## src/rtl/uart_pkg.sv

```systemverilog
// Shared UART definitions for the word transmitter and the loader-side receiver.
// UART_TX_PARITY_EN adds the even-parity state to the transmitter state set.
package uart_pkg;

    localparam int   UART_CLKS_PER_BIT = 16;
    localparam int   UART_DATA_BITS    = 8;
    localparam logic UART_START_BIT    = 1'b0;
    localparam logic UART_STOP_BIT     = 1'b1;

    typedef enum logic [2:0] {
        ST_IDLE,
        ST_START,
        ST_DATA,
        ST_STOP
`ifdef UART_TX_PARITY_EN
        , ST_PARITY
`endif
    } uart_tx_state_t;

endpackage

```

## src/rtl/uart_baud_tick.sv

```systemverilog
// Bit-period timer: tick is high on the last cycle of every CLKS_PER_BIT-cycle bit.
// Holding clear parks the count at zero so the first bit after release is full length.
module uart_baud_tick #(
    parameter int CLKS_PER_BIT = 16
) (
    input  logic clk,
    input  logic rst,
    input  logic clear,
    output logic tick
);

    localparam int CW = (CLKS_PER_BIT > 1) ? $clog2(CLKS_PER_BIT) : 1;
    localparam logic [CW-1:0] LAST = CW'(CLKS_PER_BIT - 1);

    logic [CW-1:0] cnt_q, cnt_d;

    always_ff @(posedge clk or negedge rst) begin
        if (!rst) begin
            cnt_q <= '0;
        end else begin
            cnt_q <= cnt_d;
        end
    end

    always_comb begin
        cnt_d = cnt_q + CW'(1);
        if (clear || cnt_q == LAST) begin
            cnt_d = '0;
        end
    end

    assign tick = !clear && (cnt_q == LAST);

endmodule

```

## src/rtl/uart_word_tx.sv

```systemverilog
// Sends one WORD_BYTES-wide word as back-to-back 8N1 frames, least significant byte first.
// Define UART_TX_PARITY_EN to append an even-parity bit to every frame (8E1).
//
// state  | meaning
// IDLE   | line at mark, ready for a new word
// START  | start bit of the current byte
// DATA   | data bits, LSB first
// PARITY | even parity of the current byte (UART_TX_PARITY_EN only)
// STOP   | stop bit; chains straight into the next byte's START
module uart_word_tx
    import uart_pkg::*;
#(
    parameter int CLKS_PER_BIT = UART_CLKS_PER_BIT,
    parameter int WORD_BYTES   = 4
) (
    input  logic                      clk,
    input  logic                      rst,
    input  logic [8*WORD_BYTES-1:0]   word_in,
    input  logic                      word_valid,
    output logic                      word_ready,
    output logic                      tx,
    output logic                      busy,
    output logic                      done
);

    localparam int BW = (WORD_BYTES > 1) ? $clog2(WORD_BYTES) : 1;
    localparam logic [BW-1:0] LAST_BYTE = BW'(WORD_BYTES - 1);
    localparam logic [2:0]    LAST_BIT  = 3'(UART_DATA_BITS - 1);

    uart_tx_state_t          state_q, state_d;
    logic [8*WORD_BYTES-1:0] shreg_q, shreg_d;
    logic [2:0]              bit_idx_q, bit_idx_d;
    logic [BW-1:0]           byte_idx_q, byte_idx_d;
    logic                    tick;
    logic [7:0]              byte_cur;

    assign byte_cur = shreg_q[7:0];

    uart_baud_tick #(
        .CLKS_PER_BIT(CLKS_PER_BIT)
    ) u_baud (
        .clk  (clk),
        .rst  (rst),
        .clear(state_q == ST_IDLE),
        .tick (tick)
    );

    always_ff @(posedge clk or negedge rst) begin
        if (!rst) begin
            state_q    <= ST_IDLE;
            shreg_q    <= '0;
            bit_idx_q  <= '0;
            byte_idx_q <= '0;
        end else begin
            state_q    <= state_d;
            shreg_q    <= shreg_d;
            bit_idx_q  <= bit_idx_d;
            byte_idx_q <= byte_idx_d;
        end
    end

    always_comb begin
        state_d    = state_q;
        shreg_d    = shreg_q;
        bit_idx_d  = bit_idx_q;
        byte_idx_d = byte_idx_q;
        case (state_q)
            ST_IDLE: begin
                if (word_valid) begin
                    state_d    = ST_START;
                    shreg_d    = word_in;
                    bit_idx_d  = '0;
                    byte_idx_d = '0;
                end
            end
            ST_START: begin
                if (tick) begin
                    state_d   = ST_DATA;
                    bit_idx_d = '0;
                end
            end
            ST_DATA: begin
                if (tick) begin
                    bit_idx_d = bit_idx_q + 3'd1;
                    if (bit_idx_q == LAST_BIT) begin
`ifdef UART_TX_PARITY_EN
                        state_d = ST_PARITY;
`else
                        state_d = ST_STOP;
`endif
                    end
                end
            end
`ifdef UART_TX_PARITY_EN
            ST_PARITY: begin
                if (tick) begin
                    state_d = ST_STOP;
                end
            end
`endif
            ST_STOP: begin
                if (tick) begin
                    if (byte_idx_q == LAST_BYTE) begin
                        state_d = ST_IDLE;
                    end else begin
                        // Next byte moves into the low lane; no idle gap between frames.
                        state_d    = ST_START;
                        byte_idx_d = byte_idx_q + BW'(1);
                        shreg_d    = shreg_q >> 8;
                    end
                end
            end
            default: state_d = ST_IDLE;
        endcase
    end

    always_comb begin
        tx         = UART_STOP_BIT;
        word_ready = 1'b0;
        busy       = 1'b1;
        done       = 1'b0;
        case (state_q)
            ST_IDLE: begin
                word_ready = 1'b1;
                busy       = 1'b0;
            end
            ST_START:  tx = UART_START_BIT;
            ST_DATA:   tx = byte_cur[bit_idx_q];
`ifdef UART_TX_PARITY_EN
            ST_PARITY: tx = ^byte_cur;
`endif
            ST_STOP:   done = tick && (byte_idx_q == LAST_BYTE);
            default:   tx = UART_STOP_BIT;
        endcase
    end

endmodule

```

## config.mk

```make
export PLATFORM = asap7
export DESIGN_NAME = uart_word_tx
export DESIGN_NICKNAME = d
export VERILOG_FILES = /design/src/rtl/uart_pkg.sv /design/src/rtl/uart_baud_tick.sv /design/src/rtl/uart_word_tx.sv
export SDC_FILE = /design/constraint.sdc
export NUM_CORES = 1
export LEC_CHECK = 0
export BUFFER_PORTS_ARGS = -buffer_cell BUFx2_ASAP7_75t_R
export CORE_MARGIN = 1
export CORE_UTILIZATION = 45
export CORNER = BC
export DETAILED_ROUTE_END_ITERATION = 8
export HOLD_SLACK_MARGIN = 6.0
export PLACE_DENSITY = 0.67
export SYNTH_ARGS = -nofsm -noshare
export SYNTH_HDL_FRONTEND = slang
export SYNTH_HIERARCHICAL = 1
export SYNTH_MINIMUM_KEEP_SIZE = 0
export SYNTH_SLANG_ARGS = --single-unit
```

## constraint.sdc

```tcl
# times in ps, capacitances in fF
create_clock -name clk -period 253 [get_ports clk]
set_input_delay 37.95 -clock clk [delete_from_list [all_inputs] [get_ports clk]]
set_output_delay 37.95 -clock clk [all_outputs]
set_load 2 [all_outputs]
```

==> results of run 1 <==
## final cells by class
type / count / area (um^2)
Clock buffer: 7 / 0.671
Inverter: 23 / 1.05
Timing Repair Buffer: 48 / 3.83
Sequential cell: 43 / 16.3
Fill cell: 422 / 34.0
Multi-Input combinational cell: 147 / 15.4
Clock inverter: 1 / 0.0875
Tap cell: 64 / 1.87
Tie cell: 43 / 1.88
## critical path, cell delays in order, from the launching register on
cell,delay (ps)
DFFASRHQNx1,50
BUFx3,20
OA211x2,28
OR5x1,31
OA211x2,27
BUFx3,14
## cell usage after synthesis, drive strengths merged
cell type  number
AND3           12
NAND3           1
MAJ             1
INV            23
OR4             1
NOR2            3
OA31            1
AND4            1
BUF            17
NAND2          31
XOR2            2
OR3             6
OR5             3
AND2            4
AO32            1
OA211          29
AND5            1
AO21           15
OA21            3
OAI21           3
AO221           2
XNOR2           1
DFFASRHQN      43
AOI21          24
OR2             2
TIEHI           2
## power groups by stage
stage / Combinational, W / Clock (W) / Sequential (W)
finish: 0.000566 / 0.000145 / 0.000524
global route: 0.000597 / 0.000155 / 0.000533
CTS: 0.000562 / 0.000147 / 0.000525
detailed placement: 0.000543 / 0 / 0.000542
global placement: 0.000540 / 0 / 0.000539
floorplan: 0.000506 / 0 / 0.000524
## metal layers
metal / wire (um) / track usage / vias to the layer above
M1: - / - / 918
M2: 224 / 0.158 / 1276
M3: 289 / 0.125 / 111
M4: 50 / 0.0240 / 26
M5: 23 / 0.0205 / 0
M6: 0 / 0 / 0
M7: 0 / 0 / -
## cells in the final DEF, fill, tap and decap left out, types with 2 or more instances in the layout
| master | n |
|---|---|
| BUFx2 | 43 |
| OA21x2 | 3 |
| XOR2x2 | 2 |
| OR5x1 | 3 |
| NOR2x1 | 3 |
| AO21x1 | 15 |
| OAI21x1 | 3 |
| AOI21x1 | 24 |
| DFFASRHQNx1 | 43 |
| AND2x4 | 2 |
| AO221x1 | 2 |
| BUFx6f | 3 |
| AND2x2 | 2 |
| OA211x2 | 29 |
| INVx1 | 20 |
| TIEHIx1 | 43 |
| INVx2 | 3 |
| AND3x1 | 12 |
| OR3x1 | 6 |
| BUFx3 | 8 |
| NAND2x1 | 31 |
| OR2x2 | 2 |
## worst max-delay path by stage
stage / cells after the start / startpoint / end / slack [ps]
3_5_place_dp: 7 / u_baud/cnt_q[0] / shreg_q[22] / 34
4_1_cts: 5 / bit_idx_q[0] / tx / 3
3_3_place_gp: 5 / bit_idx_q[1] / tx / 37
5_1_grt: 5 / bit_idx_q[0] / tx / -2
2_1_floorplan: 11 / state_q[1] / shreg_q[0] / 0.7
6_report: 5 / bit_idx_q[0] / tx / 4
## registers in the layout, summed over array words and instances (netlist names)
signal        cells
u_baud/cnt_q      4
byte_idx_q        2
shreg_q          32
bit_idx_q         3
state_q           2
## metrics by stage
stage | total power, W | hold WS (ps) | TNS, ps
3_5_place_dp | 0.00108 | 38.7 | 0
4_1_cts | 0.00123 | 14.1 | 0
2_1_floorplan | 0.00103 | 21.0 | 0
6_report | 0.00123 | 14.9 | 0
3_3_place_gp | 0.00108 | 38.5 | 0
5_1_grt | 0.00128 | 12.2 | -2.31
## kinds of logic (layout without fill, tap and decap cells)
family | after synthesis | in the layout | share of synthesized area
fa+ha+maj | 1 | 1 | 0.00381
buf+inv | 40 | 79 | 0.0770
compound gates | 78 | 78 | 0.255
xor+xnor | 3 | 3 | 0.0140
flops | 43 | 43 | 0.473
other cells | 2 | 43 | 0.00254
simple gates | 65 | 65 | 0.175
## repair_timing
item | CTS | global route
cloned | 0 | 0
setup buffers | 2 | 1
resized for setup | 1 | 2
setup endpoints to repair | 1 | 1
==> flow_summary.yaml, run 1 <==
layout:
  nNetsFinal: 346
  area_growth_pct: 19.3
  layout-drive-gt1-share: 0.330
  finalInstanceArea_um2: 41.1
  utilization: 0.547
  n_antenna_cell: 0
  final_cells: 376
detailed_routing:
  drc: 0
  drt_pass1_iterations: 3
  dr_total_vias: 2331
  route.antenna.remaining_nets: 0
  drtIter0Drc: 95
  drt-vias-per-instance: 6.20
  wl_per_cell_um: 1.56
  routed_wl_um: 588
power:
  powerDensity_nw_per_um2: 30000
  switchingPower_w: 0.000481
  vdd_drop_max_mv: 6.65
  clockPowerShare: 0.117
  switching_share: 0.389
  seq_power_share: 0.424
  p_leak_nw: 21.1
  internal-power_w: 0.000754
  power_frac_comb: 0.458
timing:
  finalHoldViolations: 0
  max_freq_ghz: 4.02
  slew_headroom: 0.566
  timing.final.ws_setup_ps: 4.00
  period_minus_slack_ps: 249
  setup_viol: 0
  final-max-slew-violation-count: 0
  worstMarginPinSlew_ps: 139
  skew_ps: 3.45
  period_share: 0.984
  rsz0062_at_grt: "yes"
worst_setup_path:
  cp.required_ps: 215
  reg2reg_from: "u_baud/cnt_q[0]"
  r2r-end: "shreg_q[22]"
  crit_fanout: 6
  critPathCaptureType: "primary output"
  reg2reg_depth: 7
  worstPathArrival_ps: 211
  critPathLaunchType: "flip-flop"
  crit_type: "reg -> out"
  r2r_slack_ps: 27
placed_design:
  place.gp.congestion: 0.539
  dpl.cell_count: 365
  pre_cts_slack_ps: 34.5
  port_buffers: 38
  hpwl_um: 426
  dpl_cell_area_um2: 40.0
clock_tree:
  cts_tree: "built"
  htree_levels: 2
  cts_made_buffers: 5
  cts_num_sinks: 43
  clock_latency_ps: 40
  holdBufCountCts: 0
  cts_root_buffer: "BUFx2"
  clock_path_buffers: 2
  path_clk_slew_ps: 28
hold_path:
  min-delay-start: "word_in[30]"
  hp-class: "in -> reg"
  hold_end: "shreg_q[30]"
  hold_depth: 3
logic_synthesis:
  netlist.area_leader.share: 0.473
  synth_area_um2: 34.5
  synth_top_cell_by_area: "DFFASRHQNx1"
  synth-seq-cells: 43
  synthCells: 232
  yosys-top-cells-area: "DFFASRHQNx1 47%, OA211x2 9.8%, AOI21x1 8.1%"
  synth.distinct_cells: 30
  ys_seq_area_frac: 0.473
  syn_area_per_cell_um2: 0.149
  yosysWarnings: 33
floorplan:
  dieWidth_um: 10.8
  num_rows: 32
  ioPinCount: 39
  core_um2: 75.1
  fp.dieH_um: 10.8
  dieArea_um2: 116
  initial_core_util: 0.459
grt:
  grt_use_total: 0.0664
  grt_pass1_wl_um: 974
  grt_max_degree: 44
  grt_pass1_vias: 2125
  grt_overflow: 0
flow_run:
  maxCapViolations: 0
outcome:
  status: "finished, final reports clean"
Power figures use the tool's default switching activity.
==> run 2: changes to the inputs <==
--- a/config.mk
+++ b/config.mk
@@ -6,12 +6,12 @@
 export NUM_CORES = 1
 export LEC_CHECK = 0
 export BUFFER_PORTS_ARGS = -buffer_cell BUFx2_ASAP7_75t_R
-export CORE_MARGIN = 1
 export CORE_UTILIZATION = 45
 export CORNER = BC
 export DETAILED_ROUTE_END_ITERATION = 8
 export HOLD_SLACK_MARGIN = 6.0
 export PLACE_DENSITY = 0.67
+export SETUP_SLACK_MARGIN = 40.0
 export SYNTH_ARGS = -nofsm -noshare
 export SYNTH_HDL_FRONTEND = slang
 export SYNTH_HIERARCHICAL = 1
==> run 2 against run 1 <==
Against the previous run:
- worst hold slack worse by 2.5 ps
- critical endpoint unchanged
- clock-buffer cell count unchanged
- critical path type unchanged
- die area unchanged
- critical path depth grew 1
==> flow_summary.yaml, run 2 (same netlist as run 1, synthesis figures left out) <==
grt:
  grt_use_total: 0.0694
  grt_max_degree: 44
  grt_overflow: 0
  grt_pass1_wl_um: 1020
  grt_pass1_vias: 2212
floorplan:
  num_rows: 32
  ioPinCount: 39
  core_um2: 75.1
  dieWidth_um: 10.8
  fp.dieH_um: 10.8
  dieArea_um2: 116
  initial_core_util: 0.459
detailed_routing:
  route.antenna.remaining_nets: 0
  routed_wl_um: 653
  wl_m4_um: 61
  drc: 0
  wl_m3_um: 329
  drt_pass1_iterations: 3
  wirelength_m2_um: 240
  dr_total_vias: 2484
  drt-vias-per-instance: 6.29
  drtIter0Drc: 55
  wl_per_cell_um: 1.65
  routed.top_layer: "M5"
placed_design:
  hpwl_um: 422
  port_buffers: 38
  dpl.cell_count: 365
  place.gp.congestion: 0.511
power:
  vdd_drop_max_mv: 6.68
  powerDensity_nw_per_um2: 30200
  p_leak_nw: 25.5
clock_tree:
  cts_num_sinks: 43
  cts_tree: "built"
  htree_levels: 2
  path_clk_slew_ps: 30
  cts_made_buffers: 5
  clock_latency_ps: 40
  clock_path_buffers: 2
  holdBufCountCts: 0
  cts_root_buffer: "BUFx2"
timing:
  final-max-slew-violation-count: 0
  period_minus_slack_ps: 249
  max_freq_ghz: 4.02
  worstMarginPinSlew_ps: 155
  skew_ps: 4.14
  finalHoldViolations: 0
  final.setup.tns_ps: 0
  setup_viol: 0
  slew_headroom: 0.514
  rsz0062_at_grt: "yes"
  period_share: 0.983
layout:
  top_regs: "shreg_q: 32 flops, u_baud/cnt_q: 4 flops, bit_idx_q: 3 flops"
  layout-drive-gt1-share: 0.378
  nNetsFinal: 365
  regMostFlops: "shreg_q"
  largest_register_ffs: 32
  n_antenna_cell: 0
  final_cells: 395
  area_growth_pct: 27.2
  mostFrequentLayoutCells: "43 x DFFASRHQNx1, 43 x TIEHIx1, 42 x BUFx2, 30 x NAND2x1, 29 x OA211x2"
worst_setup_path:
  crit_type: "reg -> out"
  worstPathArrival_ps: 211
  crit_chain: "BUFx6f > NAND2x1 > OA211x2 > OR5x1 > OA211x2 > BUFx3"
  crit_slowest_cell: "DFFASRHQNx1"
  crit_top_cell: "OA211x2"
  slowest_delay_ps: 47
  crit_fanout: 9
  critPathLaunchType: "flip-flop"
  critPathCaptureType: "primary output"
  cp.required_ps: 215
outcome:
  status: "finished, final reports clean"
flow_run:
  maxCapViolations: 0
hold_path:
  hp-class: "in -> async"
[run 2: repair_timing]
item | in CTS | in global routing
resized for setup | 5 | 28
gates cloned | 1 | 4
endpoints found under the setup margin | 34 | 36
setup buffers | 8 | 9
pin swaps | 1 | 23
[run 2: critical path, delay by kind of cell, from the launching register on]
kind,cells,cell delay (ps)
DFF,1,47
and+or+nand+nor,2,38
AOI/OAI and AO/OA,2,53
buffers and inverters,2,32
[run 2: worst paths after layout]
path / start / slack, ps / endpoint / depth (start not counted)
setup / recovery: bit_idx_q[1] / 4 / tx / 6
hold / removal: rst / 12 / shreg_q[4] / 1
setup reg to reg: state_q[0] / 33 / shreg_q[11] / 11
hold reg to reg: shreg_q[23] / 39 / shreg_q[23] / 1
max in group asynchronous: rst / 201 / shreg_q[15] / 1
min in group clk: word_in[28] / 14 / shreg_q[28] / 3
[run 2: final cells by class]
cell class | instances | area, um^2
multi-input cells | 148 | 15.7
clock inverters | 1 | 0.0875
tie cells | 43 | 1.88
clock buffers | 7 | 0.671
well taps | 64 | 1.87
repair buffers | 66 | 6.18
fillers | 423 | 31.3
flip-flops and latches | 43 | 16.3
inverters | 23 | 1.14
[run 2: per-layer routing]
metal / vias to the layer above / track usage
M7: - / 0
M6: 0 / 0
M5: 0 / 0.0220
M4: 25 / 0.0230
M3: 135 / 0.133
M2: 1364 / 0.163
M1: 960 / -
[run 2: report_power, final]
group / internal, W / total [W] / switching, W
Combinational: 0.000324 / 0.000656 / 0.000332
Clock: 0.0000614 / 0.000147 / 0.0000857
Sequential: 0.000430 / 0.000521 / 0.0000912
Total: 0.000816 / 0.00132 / 0.000509
[run 2: stage by stage]
step	hold slack, ps	instance area (um^2)	power (W)	utilization	worst slack (ps)
floorplan	21.0	36.7	0.00105	-	30.9
global placement	38.5	40.1	0.00108	0.534	37.2
detailed placement	38.8	40.1	0.00109	0.534	34.3
CTS	14.0	41.8	0.00127	0.557	2.75
global route	12.1	43.8	0.00137	0.583	-1.87
finish	12.4	43.8	0.00132	0.583	4.26
==> run 3: changes to the inputs <==
==> constraint.sdc (replaced) <==
# times in ps, capacitances in fF
create_clock -name clk -period 253 [get_ports clk]
set_input_delay 25.3 -clock clk [delete_from_list [all_inputs] [get_ports clk]]
set_output_delay 25.3 -clock clk [all_outputs]
set_load 2 [all_outputs]
==> run 3 against run 2 <==
Against the previous run:
- wire length is 1.2% higher
- setup slack better by 12 ps
- cell count is 0.25% higher
- non-clock buffer count stayed put
- critical path depth stayed put
- clock-buffer cell count is 1 lower
- critical path type unchanged
- largest cell class unchanged
==> flow_summary.yaml, run 3 (same netlist as run 1, synthesis figures left out) <==
grt:
  grt_overflow: 0
  grt_pass1_wl_um: 1060
  grt_pass1_vias: 2338
  grt_max_degree: 57
  grt_use_total: 0.0719
floorplan:
  dieArea_um2: 116
  initial_core_util: 0.459
  fp.dieH_um: 10.8
  dieWidth_um: 10.8
  num_rows: 32
  ioPinCount: 39
  core_um2: 75.1
worst_setup_path:
  crit_slowest_cell: "DFFASRHQNx1"
  path_delay_family: "compound AO/OA/AOI/OAI gates"
  slowest_delay_ps: 46
  cp.depth: 6
  worstPathBufferInverterCount: 2
  critPathCaptureType: "primary output"
  cp.required_ps: 228
  critPathLaunchType: "flip-flop"
  worstPathArrival_ps: 211
  reg2reg_depth: 6
  crit_fanout: 9
  crit_top_cell: "OA211x2"
  crit_type: "reg -> out"
  crit_chain: "BUFx6f > NAND2x1 > OA211x2 > OR5x1 > OA211x2 > BUFx2"
timing:
  period_share: 0.934
  final.setup.tns_ps: 0
  hold_slack_ps: 6.84
  slew_headroom: 0.551
  worstMarginPinSlew_ps: 144
  finalHoldViolations: 0
  max_freq_ghz: 4.23
  rsz0062_at_grt: "yes"
  period_minus_slack_ps: 236
  setup_viol: 0
  final-max-slew-violation-count: 0
  skew_ps: 3.70
power:
  vdd_drop_max_mv: 6.15
  powerDensity_nw_per_um2: 29200
  p_leak_nw: 23.2
clock_tree:
  cts_tree: "built"
  cts_root_buffer: "BUFx2"
  cts_made_buffers: 5
  clock_latency_ps: 40
  path_clk_slew_ps: 28
  clock_path_buffers: 2
  cts_num_sinks: 43
  htree_levels: 2
layout:
  regMostFlops: "shreg_q"
  layout-drive-gt1-share: 0.373
  utilization: 0.573
  area_growth_pct: 24.8
  multiInputGateArea_um2: 15.8
  final_cells: 396
  largest_register_ffs: 32
  top_regs: "shreg_q: 32 flops, u_baud/cnt_q: 4 flops, bit_idx_q: 3 flops"
  finalInstanceArea_um2: 43.0
  n_antenna_cell: 0
  num-fill-cells: 416
  mostFrequentLayoutCells: "53 x BUFx2, 43 x DFFASRHQNx1, 43 x TIEHIx1, 30 x NAND2x1, 29 x OA211x2"
  nNetsFinal: 367
  final_common_cell: "BUFx2"
  regArea_um2: 16.3
detailed_routing:
  wl_per_cell_um: 1.67
  wl_m4_um: 52
  drtIter0Drc: 73
  dr_total_vias: 2533
  wirelength_m2_um: 253
  drt-vias-per-instance: 6.40
  routed_wl_um: 661
  drt_pass1_iterations: 4
  route.antenna.remaining_nets: 0
  drc: 0
  wl_m3_um: 338
placed_design:
  dpl.cell_count: 363
  place.gp.congestion: 0.533
  dpl_cell_area_um2: 40.0
  hpwl_um: 422
  port_buffers: 38
hold_path:
  hp-class: "in -> async"
flow_run:
  maxCapViolations: 0
outcome:
  status: "finished, final reports clean"
## run 3: cell count changes in the layout (fill, tap and decap cells not counted)
| cell | previous run | this run |
|---|---|---|
| BUFx2 | 42 | 53 |
| OR2x6 | 1 | 0 |
| BUFx4f | 2 | 1 |
| BUFx6f | 12 | 5 |
| OR2x2 | 1 | 2 |
| BUFx8 | 0 | 1 |
| BUFx3 | 15 | 12 |
| BUFx12 | 1 | 0 |
| AO32x1 | 0 | 2 |
| BUFx12f | 1 | 0 |
| INVx3 | 1 | 2 |
| INVx5 | 1 | 0 |
## run 3: final timing paths
kind	start	end	slack, ps
setup / recovery	bit_idx_q[1]	tx	17
hold / removal	rst	shreg_q[6]	7
setup reg to reg	state_q[1]	shreg_q[19]	39
hold reg to reg	shreg_q[13]	shreg_q[13]	39
max in group asynchronous	rst	shreg_q[7]	215
min in group clk	word_in[6]	shreg_q[6]	11
## run 3: worst reg2reg max path: stages, from the launching register on
cell         delay (ps)
DFFASRHQNx1          54
BUFx4f               26
OR2x2                25
BUFx8                28
NAND2x1              28
OA211x2              31
AOI21x1               9
## run 3: layer usage
| metal | vias to the layer above | share of wire | track usage |
|---|---|---|---|
| M7 | - | 0 | 0 |
| M6 | 0 | 0 | 0 |
| M4 | 22 | 0.079 | 0.0233 |
| M1 | 971 | - | - |
| M2 | 1404 | 0.38 | 0.165 |
| M3 | 136 | 0.51 | 0.145 |
| M5 | 0 | 0.024 | 0.0183 |
## run 3: layout make-up
cell class | count | share of cell area
Timing Repair Buffer | 66 | 0.128
Tie cell | 43 | 0.0437
Inverter | 23 | 0.0261
Clock inverter | 1 | 0.00169
Multi-Input combinational cell | 150 | 0.368
Sequential cell | 43 | 0.379
Clock buffer | 6 | 0.0102
Tap cell | 64 | 0.0434
## run 3: repair_timing
action                                 in CTS  in global routing
setup endpoints to repair                  35                 17
gates resized for setup                     3                  6
hold buffers                                8                  0
setup buffers                              11                  2
endpoints found under the hold margin       8                  0
cloned                                      1                  4
pin swaps                                   2                  2
## run 3: per-stage QoR
stage / setup WS (ps) / power [W]
finish: 16.7 / 0.00126
global route: 10.8 / 0.00130
CTS: 16.6 / 0.00124
detailed placement: 22.7 / 0.00108
global placement: 28.1 / 0.00107
floorplan: 30.9 / 0.00105
## run 3: where the power goes
part	switching (W)	internal, W
sequential	0.0000920	0.000430
clock	0.0000811	0.0000342
combinational	0.000327	0.000294
total	0.000500	0.000758
